<file path="src/rtl/min_max_scan_ctrl.sv">
// -----------------------------------------------------------------------------
// min_max_scan_ctrl
//
// Sequencing controller that finds the minimum (mode=0) or maximum (mode=1)
// of a COUNT-element unsigned stream with a single time-shared comparator.
// Elements arrive one per cycle over a valid/ready handshake; the winning
// value and its 0-based stream index are held behind a valid/ack handshake.
//
// Ports:
//   clk        rising-edge clock
//   rst        asynchronous, active-low reset
//   start      begin a scan (honoured only in IDLE)
//   mode       0 = minimum, 1 = maximum (captured when start is honoured)
//   in_data    stream element
//   in_valid   in_data is valid
//   in_ready   controller accepts in_data this cycle (SCAN)
//   res_data   winning element
//   res_idx    stream position of the winning element
//   res_valid  res_data/res_idx valid and held (DONE)
//   res_ack    consumer has taken the result
//   busy       scan in progress or result pending
// -----------------------------------------------------------------------------
module min_max_scan_ctrl #(
  parameter int WIDTH = 16,
  parameter int COUNT = 8,
  parameter int IDXW  = 3
) (
  input  logic             clk,
  input  logic             rst,
  input  logic             start,
  input  logic             mode,
  input  logic [WIDTH-1:0] in_data,
  input  logic             in_valid,
  output logic             in_ready,
  output logic [WIDTH-1:0] res_data,
  output logic [IDXW-1:0]  res_idx,
  output logic             res_valid,
  input  logic             res_ack,
  output logic             busy
);

  typedef enum logic [1:0] {
    IDLE = 2'd0,
    SCAN = 2'd1,
    DONE = 2'd2
  } state_t;

  localparam logic [IDXW-1:0] LAST = IDXW'(COUNT - 1);

  state_t           state_q, state_d;
  logic [IDXW-1:0]  cnt;
  logic [WIDTH-1:0] best;
  logic [IDXW-1:0]  best_idx;
  logic             mode_q;

  logic accept;
  logic better;

  assign accept = (state_q == SCAN) && in_valid;
  // Strict comparison: an equal element never displaces the earlier winner.
  assign better = mode_q ? (in_data > best) : (in_data < best);

  // NOTE: sequential state uses non-blocking assignments so every register
  // samples the pre-edge values, independent of statement order.
  always_ff @(posedge clk or negedge rst) begin
    if (!rst) begin
      state_q <= IDLE;
    end else begin
      state_q <= state_d;
    end
  end

  // NOTE: state_d gets a default before the case so no path leaves it
  // unassigned, which would otherwise infer a latch.
  always_comb begin
    state_d = state_q;
    unique case (state_q)
      IDLE:    if (start) state_d = SCAN;
      SCAN:    if (accept && (cnt == LAST)) state_d = DONE;
      DONE:    if (res_ack) state_d = IDLE;
      default: state_d = IDLE;
    endcase
  end

  // Datapath registers. These are plain flops, not a memory, so they are all
  // reset: an aborted scan must leave nothing behind.
  always_ff @(posedge clk or negedge rst) begin
    if (!rst) begin
      cnt      <= '0;
      best     <= '0;
      best_idx <= '0;
      mode_q   <= 1'b0;
    end else begin
      if ((state_q == IDLE) && start) begin
        cnt    <= '0;
        mode_q <= mode;
      end
      if (accept) begin
        // The first element seeds the comparator unconditionally.
        if (cnt == '0) begin
          best     <= in_data;
          best_idx <= '0;
        end else if (better) begin
          best     <= in_data;
          best_idx <= cnt;
        end
        if (cnt == LAST) cnt <= '0;
        else             cnt <= cnt + 1'b1;
      end
    end
  end

  // Outputs come from state or registers only; no input reaches an output
  // combinationally.
  assign in_ready  = (state_q == SCAN);
  assign res_valid = (state_q == DONE);
  assign busy      = (state_q != IDLE);
  assign res_data  = best;
  assign res_idx   = best_idx;

endmodule

</file>
<file path="config.mk">
export PLATFORM = asap7
export DESIGN_NAME = min_max_scan_ctrl
export DESIGN_NICKNAME = d
export VERILOG_FILES = /design/src/rtl/min_max_scan_ctrl.sv
export SDC_FILE = /design/constraint.sdc
export NUM_CORES = 1
export LEC_CHECK = 0
export BUFFER_PORTS_ARGS = -buffer_cell BUFx2_ASAP7_75t_R
export CAP_MARGIN = 15
export CORE_UTILIZATION = 56
export CORNER = WC
export CTS_BUF_LIST = BUFx4_ASAP7_75t_R BUFx8_ASAP7_75t_R
export DETAILED_ROUTE_END_ITERATION = 8
export GPL_ROUTABILITY_DRIVEN = 0
export GPL_TIMING_DRIVEN = 0
export PLACE_DENSITY = 0.81
export SLEW_MARGIN = 5
export SYNTH_ARGS = -nofsm -noshare
export SYNTH_HDL_FRONTEND = slang
export SYNTH_SLANG_ARGS = --single-unit
</file>
<file path="constraint.sdc">
# times in ps, capacitances in fF
create_clock -name clk -period 731 [get_ports clk]
set_input_delay 219.3 -clock clk [delete_from_list [all_inputs] [get_ports clk]]
set_output_delay 219.3 -clock clk [all_outputs]
set_load 1 [all_outputs]
</file>
* Word level (Yosys, flattened, before mapping)
Cells that the tools add are included.
** Storage, ports and cells
- Bits of input ports :: 22
- Output and inout bits :: 22
- Bits in registers :: 25
- Word-level logic and storage cells :: 36
** Operators by class
- Magnitude comparators :: 2
- Multiplexer cells :: 12
- Equality and inequality tests :: 6
- $add $sub $neg :: 1
- Reductions and logical operators :: 10
** Operators by type and width (number)
- 16-bit two-way mux :: 2
- 16-bit greater-than comparator :: 1
- 16-bit less-than comparator :: 1
- 3-bit two-way mux :: 5
- 2-bit two-way mux :: 3
- 2-bit case mux with 3 select lines :: 1
- 2-bit nonzero test :: 3
- 2-bit by 1-bit != test with 1-bit output, second input constant :: 2
- 3-bit by 1-bit adder with 3-bit output, second input constant :: 1
- 3-bit equality test, second input constant :: 1
- 1-bit logical AND :: 3
- 3-bit zero test :: 1
- 3-bit AND reduction :: 1
- 2-bit by 1-bit equality test with 1-bit output, second input constant :: 1
- 2-bit equality test, second input constant :: 1
- 2-bit zero test :: 1
- 2-bit != test, second input constant :: 1
- 2-bit AND reduction :: 1
- 1-bit two-way mux :: 1

* Longest topological paths before layout
Gate-level depths: netlist of the first run.
- Depth in word-level cells :: 5
- Gate-level depth with buffers :: 9

* Worst setup path before layout of the first run
OpenSTA, ideal clock, no wires.
- Kind :: input -> register
- Start :: in in_data[15]
- End :: reg best[5], in the netlist res_data[5]
- Stages :: 9
- Library setup time :: 34.1 ps
- Path buffers :: 2
- Path slack :: 140.5 ps
- Data arrival time :: 556.4 ps
- Required time :: 696.9 ps
- Cells stage by stage :: XOR2x1 -> OA211x2 -> AND2x4 -> AOI221x1 -> AO211x2 -> BUFx3 -> BUFx6f -> AO21x1 -> OA21x2
** Between the ends
- Cells in the longest elaborated chain, start to end :: 4
- Elaborated cells between the ends (all ways) :: 5
- Classes of those cells :: order compare (2); mux (1); reduce/logical (2)
** Ends and longest elaborated chain
- from (decl) :: line 32 : input logic [WIDTH-1:0] in_data,
- 16-bit less-than comparator / 16-bit greater-than comparator (equally long branches) :: line 61 : assign better = mode_q ? (in_data > best) : (in_data < best);
- 1-bit two-way mux (*) :: line 61
- 2-bit nonzero test (no source line) (*)
- 2-bit AND reduction (no source line) (*)
- to (signal assigned) :: line 101 : best <= in_data;
- to (signal assigned) :: line 104 : best <= in_data;
- to (decl) :: line 52 : logic [WIDTH-1:0] best;
Mark *: on every way between the ends. The rest lies on a longest branch, timed or not.
A chain may end at the register's enable or synchronous reset.

* Worst setup path after layout of the first run
- Start :: in in_data[15]
- End :: reg best[15], in the netlist res_data[15]
** Between the ends
- Cells in the longest elaborated chain, start to end :: 4
- Elaborated cells between the ends (all ways) :: 7
- Classes of those cells :: order compare (2); mux (3); reduce/logical (2)
** Ends and longest elaborated chain (line)
- 16-bit less-than comparator / 16-bit greater-than comparator (equally long branches) :: 61
- 1-bit two-way mux :: 61
- 2-bit nonzero test (no source line)
- 2-bit AND reduction (no source line)
Several ways; a longest one is shown, not always the timed one. The select of a mux whose other input is x is not followed.

==> metrics.md, run 1 <==
| Metric | Value |
|---|---|
| Synth Register Bits | 25 |
| Chip height | 8.55 um |
| Ports | 44 |
| Cts repair resizes | 0 |
| Worst-path maximum fanout | 10 |
| Slew Limit Headroom | 48.2% |
| DR iter-0 viols | 19 |
| Share of post-route cells with drive strength above 1 | around two fifths |
| Cell depth of the worst hold path | 1 |
| Worst-path cell chain | BUFx2 -> XOR2x1 -> OA211x2 -> AND4x2 -> AO21x1 -> AO211x2 -> BUFx3 -> BUFx6f -> AO21x1 -> OA21x2 |
| Reg2reg end | res_data[5] |
| First-pass GRT wire length | 762 um |
| First-pass DRT Iterations | 2 |
| Fin crit share | 77.8% |
| Setup Total Neg Slack | 0 ps |
| Antenna fix cells | 0 |
| H-Tree Depth | 1 |
| Final antenna-violating net count | 0 |
| Tmin final | between 500 and 600 ps |
| Total Routing Usage GR | 8.36% |
| Dpl hpwl | 376 um |
| Distinct cells, synth | 37 |
| Setup WS pre-CTS | between 70 and 80 ps |
| Syn Area/Cell | 0.144 sq um |
| PD cells | 7420 nW/um^2 |
| RSZ-0062 raised after global routing | no |
| Synth area leader | DFFASRHQNx1 |
| Sequential share of the synthesized area | 39.5% |
| Tot Pwr | approximately 0.22 mW |
| Core area | 40.2 sq um |
| Warnings from Yosys | 1 |
| Drt drc | 0 |
| CP Launch Type | primary input |
| CTS tree | built |
| CTS buffer count | 3 |
| Dominant cells by area after synthesis | DFFASRHQNx1 (39%), AO21x1 (7.7%), OA21x2 (6.8%), XOR2x1 (5.1%), INVx1 (4.4%) |
| Final nets | 261 |
| Final clock skew | 4.15 ps |
| Hold Slack | 112 ps |
| Final hold violations | 0 |
| Largest stage delay, worst path | 62 ps |
| VDD IR max | 0.00254 V |
| Crit-path most repeated cell | AO21x1 |
| Grt ovf | 0 |
| Clk slew on worst S/H paths | between 30 and 40 ps |
| Die area | 73.1 sq um |
| Max-cap viol count | 0 |
| Clock latency at the later pin of the worst-skew pair | 77 ps |
| Largest net degree at the start of global routing | 26 |
| # setup viols final | 0 |
| Starting density of the core | between 50% and 60% |
| Longest Clk Path Bufs | 2 |
| Slowest-stage cell, CP | AND4x2 |
| CP endpoint kind | register |
| DR WL/cell | between 1.5 and 2 um |
| Hold path start | cnt[2] |
| Worst R2R Path Depth | 8 |
| Post-synth top area share | 39.5% |
| Vias in the first global route | 1778 |
| Rows | 23 |
| Lkg Pwr | 284 nW |
| Worst Tran Pin Value | 166 ps |
| Routed via count | 1777 |
| Worst R2R Setup Slack | 217 ps |
| Post-synthesis cell area | roughly 24 sq um |
| Arrival time worst endpoint | 618 ps |
| CTS Root Buffer Type | BUFx4 |
| Fmax | 1.76 GHz |
| Post-CTS setup buffers | 0 |
| Crit path kind | in2reg |
| Req. time, crit path | between 700 and 800 ps |
| Clock sink total | 25 |
| Status | finished, final reports clean |
| Final wirelength | 462 um |
| # hold bufs at CTS | 0 |
| Synthesized instance count | approximately 170 |
| Die Wd | 8.55 um |
| Slack of the critical path | 162 ps |
| Worst hold endpoint | res_idx[2] |
| Syn-to-layout area delta | 24.7% |
| Vias/cell | between 6 and 7 |
| Worst r2r src | res_data[15] |
| IO buf count | 43 |
| Count of pins over their slew limit | 0 |
| Hold Crit Class | reg2reg |
-- power breakdown --
group	total, mW	internal, mW	switching, mW
registers	0.0726	0.0558	0.0167
clock network	0.0168	0.00772	0.00906
logic	0.133	0.0749	0.0577
total	0.222	0.138	0.0835
-- per-layer routing --
layer / routed length [um] / share of wire [%] / GRT usage, %
M5: 25 / 5.4 / 2.60
M2: 153 / 33 / 16.3
M6: 0 / 0 / 0
M4: 49 / 11 / 3.66
M7: 0 / 0 / 0
M3: 233 / 50 / 18.2
-- layout by cell type, fill, tap and decap left out, types with 3 or more instances in the layout --
cell          n
OR3x1         4
AO21x1       21
DFFASRHQNx1  25
NAND2x1       7
OA21x2       16
AND3x1        7
INVx1        24
OR2x2         3
OA211x2       5
XOR2x1        7
BUFx2        44
TIEHIx1      25
AOI21x1       5
BUFx4         4
OAI21x1       5
MAJx2         3
AND2x2        5
AO22x1        4
-- registers in the layout (all words and copies together), names as in the netlist --
name,count
cnt,3
mode_q,1
res_data,16
res_idx,3
state_q,2
-- logic make-up after synthesis --
family                   after synthesis  synth area share [%]
adder cells (fa/ha/maj)                3                  1.64
other                                  1                 0.182
AND/OR/NAND/NOR                       34                  13.3
XOR/XNOR                              10                  7.10
flip-flops                            25                  39.5
buffers and inverters                 30                  8.44
AO/OA/AOI/OAI                         64                  29.9
-- cell type report --
cell class,instances,area (sq um)
timing repair buffer,43,3.13
sequential,25,9.48
fill,201,10.3
tie,25,1.09
clock buffer,4,0.408
tap,46,1.34
buffer,6,0.977
multi-input combinational,111,12.5
inverter,24,1.05
-- how the worst max path moves through the flow --
stage           startpoint            to  slack, ps  depth (start not counted)
2_1_floorplan  in_data[15]   res_data[5]        141                          9
3_3_place_gp    in_data[7]   res_data[5]         83                         10
3_5_place_dp   in_data[15]   res_data[5]         78                          9
4_1_cts        in_data[15]   res_data[5]        164                          9
5_1_grt         in_data[7]   res_data[5]        155                         10
6_report       in_data[15]  res_data[15]        162                         10
-- metrics by stage --
step           area, sq um  utilization [%]  cells
2_1_floorplan         25.1                -    191
3_5_place_dp          29.5             73.4    280
4_1_cts               29.9             74.4    284
6_report              29.9             74.4    284
3_3_place_gp          29.5             73.4    280
5_1_grt               29.9             74.4    284
-- critical path: cells and delay by family --
kind | cells | cell delay [ps]
AOI/OAI and AO/OA | 5 | 188
buffers and inverters | 3 | 113
and+or+nand+nor | 1 | 62
xor gates and xnor gates | 1 | 33
-- synthesized netlist by cell type --
cell	instances
AO22x1	4
AND4x2	1
AOI21x1	5
AO21x2	1
OA31x2	1
XOR2x2	1
BUFx2	1
OR4x1	1
TIEHIx1	1
BUFx3	1
BUFx12f	2
OA22x2	1
AND2x4	1
XNOR2x2	2
NAND2x2	1
AO21x1	21
AND3x1	7
MAJx2	3
AND4x1	1
AOI221x1	1
INVx1	24
XOR2x1	7
AND2x2	5
AO211x2	2
AND3x2	1
NOR2x1	1
DFFASRHQNx1	25
OR2x2	3
AOI22x1	1
OR3x1	4
NAND2x1	7
OA211x2	5
BUFx6f	2
OA21x2	16
AND5x1	1
AO221x1	1
OAI21x1	5
Note: power is estimated with default switching activity, not from simulation.
==> run 2, diff against run 1 <==
ABC_AREA = 1   (was not set)
CORE_UTILIZATION = 52   (was 56)
PLACE_DENSITY = 0.77   (was 0.81)
clock period = 480 ps   (was 731 ps; I/O delays follow)
==> run 2 against run 1 <==
Compared with the run above:
- sequential share of layout area shrank 7.0 points
- clock skew grew 0.59 ps
- wire length grew 4.8%
- clock power grew 51%
- flip-flop and latch count is the same
- cell area grew 28%
- first-iteration DRC count shrank 5.3%
- combinational power grew 110%
- largest power group unchanged
==> metrics.md, run 2 <==
| Metric | Value |
|---|---|
| Die Wd | 9.70 um (+13%) |
| Syn Area/Cell | 0.135 sq um (-6.4%) |
| Tmin final | 473 ps |
| PD cells | 10600 nW/um^2 (+43%) |
| Final hold violations | 0 (unchanged) |
| Starting density of the core | 53.2% (-6.5 points) |
| H-Tree Depth | 1 (unchanged) |
| Synthesized instance count | 229 (+37%) |
| Warnings from Yosys | 1 (unchanged) |
| Hold Slack | 86.0 ps (-25.9 ps) |
| Hold Crit Class | in2async |
| CTS tree | built |
| Clock latency at the later pin of the worst-skew pair | 78 ps (+2 ps) |
| Req. time, crit path | 533 ps (-248 ps) |
| Slack of the critical path | 6.56 ps (-156 ps) |
| Vias in the first global route | 1990 (+12%) |
| IO buf count | 43 (unchanged) |
| Sequential share of the synthesized area | 30.7% (-8.7 points) |
| Die area | 94.1 sq um (+29%) |
| Slew Limit Headroom | 46.8% (-1.4 points) |
| Ys async rst share | 100% (unchanged) |
| Synth Register Bits | 25 (unchanged) |
| Slowest-stage cell, CP | DFFASRHQNx1 |
| Worst-path maximum fanout | 10 (unchanged) |
| Status | finished, final reports clean |
| Share of post-route cells with drive strength above 1 | 38.0% (-2.7 points) |
| Total Routing Usage GR | 6.59% (-1.8 points) |
| Crit path buf inv count | 2 (-1) |
| CTS buffer count | 3 (unchanged) |
| First-pass DRT Iterations | 2 (unchanged) |
| CP delay by family, top | flip-flops |
| Post-synthesis cell area | 30.8 sq um (+28%) |
| Fin crit share | 98.6% |
| Commonest non-fill, non-tap cells in the layout | BUFx2 (52), INVx1 (36), NAND2x1 (35) |
| Arrival time worst endpoint | 526 ps (-92 ps) |
| Core area | 58.0 sq um (+44%) |
| Crit path kind | reg2reg |
| Antenna fix cells | 0 (unchanged) |
| DR WL/cell | 1.31 um (-19%) |
| DR iter-0 viols | 18 (-1) |
| Reg2reg end | res_data[5] |
| Most frequent cells after synthesis | INVx1 (36), NAND2x1 (35), OAI21x1 (31), DFFASRHQNx1 (25), NAND2x2 (22) |
| Fmax | roughly 2.1 GHz |
| CP Launch Type | register |
| Layout Utilization | 66.3% (-8.1 points) |
| Chip height | 9.70 um (+13%) |
| Top_reg_cell synth | DFFASRHQNx1 |
| Ports | 44 (unchanged) |
| Top-count cell post-synth | INVx1 |
| # setup viols final | 0 (unchanged) |
| Max-cap viol count | 0 (unchanged) |
| Worst-path cell chain | XOR2x2 -> NAND2x2 -> NOR3x2 -> NAND2x2 -> OAI21x1 -> OAI21x1 -> AOI21x1 -> BUFx6f -> BUFx12f -> OAI21x1 -> NAND2x2 |
| Crit path from | res_data[15] |
| Count of pins over their slew limit | 0 (unchanged) |
| Max reg flops | 16 (unchanged) |
| Final wirelength | 484 um (+4.8%) |
| Setup WS pre-CTS | -77.2 ps (-155 ps) |
| Distinct cells, synth | 32 (-14%) |
| Worst R2R Setup Slack | 7 ps (-210 ps) |
| CTS Root Buffer Type | BUFx4 |
| Dpl hpwl | 390 um (+3.6%) |
| Setup Total Neg Slack | 0 ps (unchanged) |
| RSZ-0062 raised after global routing | yes |
| Routed via count | 2041 (+15%) |
| Clk slew on worst S/H paths | 43 ps (+5 ps) |
| VDD IR max | 0.00284 V (+12%) |
| Final clock skew | 4.75 ps (+0.594 ps) |
| First-pass GRT wire length | 831 um (+9.1%) |
| Longest Clk Path Bufs | 2 (unchanged) |
| Dominant cells by area after synthesis | DFFASRHQNx1 (31%), OAI21x1 (12%), NAND2x2 (10%), NAND2x1 (9.9%), NOR2x1 (5.4%) |
| Worst R2R Path Depth | 11 (+3) |
| Largest stage delay, worst path | 113 ps (+51 ps) |
| Clock sink total | 25 (unchanged) |
| Vias/cell | 5.53 (-12%) |
| Final nets | 336 (+29%) |
| Grt ovf | 0 (unchanged) |
| CP endpoint kind | register |
| Rows | 28 (+22%) |
| Synth area leader | DFFASRHQNx1 |
| Worst r2r src | res_data[15] |
| Leading cell type in the layout, fill and taps excluded | BUFx2 |
| Lkg Pwr | 352 nW (+24%) |
| Worst Tran Pin Value | 170 ps (+4.54 ps) |
| Largest net degree at the start of global routing | 26 (unchanged) |
| Post-synth top area share | 30.7% (-8.7 points) |
| Drt drc | 0 (unchanged) |
| Final antenna-violating net count | 0 (unchanged) |
| Syn-to-layout area delta | 24.8% (about the same) |
run 2: changes by cell type after synthesis, sizes merged, moves of 6 or more:
cell	change
NOR2	+18
AO21	-21
INV	+17
NAND2	+49
NAND3	+6
OAI21	+26
OA21	-15
run 2: worst max-delay path by stage:
stage	to	depth (start not counted)	slack, ps
after global placement	res_idx[1]	13	-73
after CTS	res_idx[1]	13	4
after detailed placement	res_idx[2]	13	-77
final	res_data[5]	11	7
after global routing	res_data[8]	12	-10
after floorplan	res_data[3]	12	-16
run 2: through the flow:
stage	instance area (sq um)	std cells	total power, mW
global placement	36.7	352	0.361
finish	38.5	369	0.408
CTS	38.1	367	0.407
global route	38.5	369	0.426
floorplan	32.0	253	0.320
detailed placement	36.7	352	0.364
run 2: logic make-up after synthesis:
group	Yosys count	share of synthesized area, %
simple gates	92	33.1
flops	25	30.7
buf+inv	49	10.4
other cells	1	0.142
fa+ha+maj	3	1.28
xor+xnor	12	6.34
compound gates	47	18.1
run 2: layer usage:
metal / track usage, % / vias to the layer above / wire (um) / share of wire, %
M7: 0 / - / 0 / 0
M6: 0 / 0 / 0 / 0
M5: 2.64 / 0 / 24 / 5.0
M4: 1.86 / 26 / 34 / 7.0
M3: 13.3 / 89 / 245 / 51
M2: 14.3 / 1083 / 180 / 37
M1: - / 843 / - / -
run 2: area by class of cell:
type | instances | area [sq um]
buffer | 8 | 1.33
timing repair buffer | 56 | 4.29
inverter | 41 | 1.87
sequential | 25 | 9.48
multi-input combinational | 154 | 18.4
clock inverter | 1 | 0.0875
tie | 25 | 1.09
clock buffer | 3 | 0.306
fill | 326 | 19.5
tap | 56 | 1.63
run 2: timing repair:
action                     4_1_cts  5_1_grt
setup endpoints to repair       10       17
hold buffers                     0        0
resized for setup                0        2
setup buffers                   11        2
hold endpoints to repair         0        0
pin swaps                        2        4
run 2: report_power, final:
group	leakage, nW	switching, mW	total, mW	internal, mW
clock	6.36	0.0156	0.0254	0.00975
combinational	289	0.152	0.285	0.133
sequential	57.3	0.0194	0.0974	0.0779
==> run 3, diff against run 2 <==
REMOVE_ABC_BUFFERS = 1   (was not set)
==> run 3 against run 2 <==
Compared with the run above:
- highest routed layer unchanged
- cell area grew 2.0%
- critical endpoint unchanged
- combinational power rose by 7.7%
- flip-flop and latch count unchanged
- via count is 3.7% higher
- clock-buffer cell count unchanged
- the run now ends with negative setup slack unresolved
- critical path type unchanged
- core utilization increased by 1.3 points
- total power rose by 5.5%
==> metrics.md, run 3 (same netlist as run 2, synthesis figures left out) <==
| Metric | Value |
|---|---|
| Placed instance count | 352 (unchanged) |
| Drt drc | 0 (unchanged) |
| Clk slew on worst S/H paths | 42 ps (about the same) |
| Clock sink total | 25 (unchanged) |
| M4 Track Usage GR | 2.11% (+0.25 points) |
| Global route hottest layer | M2 |
| Req. time, crit path | 537 ps (+4 ps) |
| Vias in the first global route | 2116 (+6.3%) |
| Slew Limit Headroom | 45.0% (-1.8 points) |
| Core area | 58.0 sq um (unchanged) |
| VDD IR max | 0.00298 V (+4.7%) |
| Total Routing Usage GR | 7.22% (+0.63 points) |
| DR iter-0 viols | 32 (+14) |
| H-Tree Depth | 1 (unchanged) |
| Routed via count | 2116 (+3.7%) |
| Fmax | 2.08 GHz (-1.5%) |
| CTS buffer count | 3 (unchanged) |
| CTS tree | built |
| First-pass GRT wire length | 916 um (+10%) |
| Arrival time worst endpoint | 537 ps (+11 ps) |
| Dpl hpwl | 419 um (+7.4%) |
| IO buf count | 43 (unchanged) |
| Chip height | 9.70 um (unchanged) |
| Antenna fix cells | 0 (unchanged) |
| Tot Pwr | 0.430 mW (+5.5%) |
| Fill cell count | 329 (+0.92%) |
| Vias/cell | 5.69 (+2.8%) |
| # setup viols final | 1 (+1) |
| M2 WL | 194 um (+7.8%) |
| Worst r2r src | res_data[6] |
| DR WL/cell | 1.41 um (+7.8%) |
| WL M3 | 272 um (+11%) |
| Grt ovf | 0 (unchanged) |
| Final clock skew | 5.40 ps (+0.658 ps) |
| Share of post-route cells with drive strength above 1 | 39.9% (+1.9 points) |
| M4 WL | 41 um (+21%) |
| Syn-to-layout area delta | 27.3% |
| Ports | 44 (unchanged) |
| Fin crit share | 100% (+1.5 points) |
| PD cells | 11000 nW/um^2 (+3.4%) |
| Crit path kind | reg2reg |
| Slowest-stage cell, CP | DFFASRHQNx1 |
| CP Launch Type | register |
| RSZ-0062 raised after global routing | yes |
| First-pass DRT Iterations | 2 (unchanged) |
| Finished Layout Cells | 372 (+0.81%) |
| Status | finished with violations |
| Hold Slack | 86.4 ps (+0.409 ps) |
| Multi-input logic area | 18.4 sq um (about the same) |
| Max-cap viol count | 0 (unchanged) |
| Largest net degree at the start of global routing | 26 (unchanged) |
| Final nets | 339 (+0.89%) |
| Worst-path cell chain | BUFx3 -> XNOR2x2 -> NOR2x1 -> NAND3x1 -> NOR2x1 -> OAI21x1 -> NAND3x1 -> AOI21x1 -> BUFx6f -> BUFx12f -> OAI21x1 -> NAND2x2 |
| Longest Clk Path Bufs | 2 (unchanged) |
| Hold Crit Class | in2async |
| M2 Use GR | 16.0% (+1.7 points) |
| Crit path from | res_data[6] |
| Failing checks | negative setup slack |
| Worst-path maximum fanout | 6 (-4) |
| CP endpoint kind | register |
| Leading cell type in the layout, fill and taps excluded | BUFx2 |
| M3 usage | 14.8% (+1.4 points) |
| CTS Root Buffer Type | BUFx4 |
| Register area | 9.48 sq um (unchanged) |
| Tmin final | 480 ps (+7.02 ps) |
| Die Wd | 9.70 um (unchanged) |
| Largest stage delay, worst path | 110 ps (-3 ps) |
| Die area | 94.1 sq um (unchanged) |
| Clock latency at the later pin of the worst-skew pair | 79 ps (about the same) |
| Starting density of the core | 53.2% (unchanged) |
| Final wirelength | 526 um (+8.7%) |
| Final hold violations | 0 (unchanged) |
| Count of pins over their slew limit | 0 (unchanged) |
| Layout Utilization | 67.7% (+1.3 points) |
| Lkg Pwr | 377 nW (+7.0%) |
| Worst Tran Pin Value | 176 ps (+5.82 ps) |
| # hold bufs at CTS | 0 (unchanged) |
| Slack of the critical path | -0.456 ps (-7.02 ps) |
| Rows | 28 (unchanged) |
| Final antenna-violating net count | 0 (unchanged) |
| Max reg flops | 16 (unchanged) |
| Commonest non-fill, non-tap cells in the layout | BUFx2 (52), INVx1 (35), NAND2x1 (31), OAI21x1 (31), NAND2x2 (26) |
-- run 3: cell count changes in the layout (fill, tap and decap cells not counted), sizes merged --
cell and change:
BUF +3
-- run 3: power breakdown --
group	switching, mW	internal [mW]	total (mW)
registers	0.0203	0.0779	0.0982
logic	0.158	0.149	0.307
clock network	0.0151	0.00933	0.0245
total	0.194	0.236	0.430
-- run 3: worst paths after layout --
check	slack [ps]	end	cells after the start
min	86	res_data[1]	1
max	-0.5	res_data[5]	12
min reg2reg	99	res_idx[1]	3
min in group clk	93	res_data[12]	3
max in group asynchronous	350	res_data[13]	1
max reg2reg	-0.5	res_data[5]	12
-- run 3: final cells by class --
cell class	instances	share of cell area (%)
multi-input combinational	154	46.9
tie	25	2.79
timing repair buffer	67	16.3
tap	56	4.16
sequential	25	24.2
inverter	41	4.79
clock inverter	1	0.149
clock buffer	3	0.780
-- run 3: metal layers --
layer	part of all wire, %	vias to the layer above
M6	0	0
M5	3.4	0
M4	7.8	24
M7	0	-
M3	52	94
M2	37	1148
M1	-	850
-- run 3: critical path: cells and delay by family, from the launching register on --
family | cells | cell delay [ps]
xor gates and xnor gates | 1 | 44
DFF | 1 | 110
AOI/OAI and AO/OA | 3 | 83
and+or+nand+nor | 5 | 110
buffers and inverters | 3 | 109
-- run 3: per-stage QoR --
stage / setup TNS (ps) / cell area [sq um] / setup WS [ps]
3_3_place_gp: -5833 / 35.3 / -303
6_report: -0.456 / 39.2 / -0.456
3_5_place_dp: -1617 / 36.6 / -105
2_1_floorplan: -3355 / 30.5 / -178
5_1_grt: -269 / 39.2 / -20.3
4_1_cts: 0 / 38.0 / 0.0104
-- run 3: what timing repair did --
item                       CTS  global route
setup buffers               12             4
setup endpoints to repair   19            19
pin swaps                   10            16
gates resized for setup      1            12
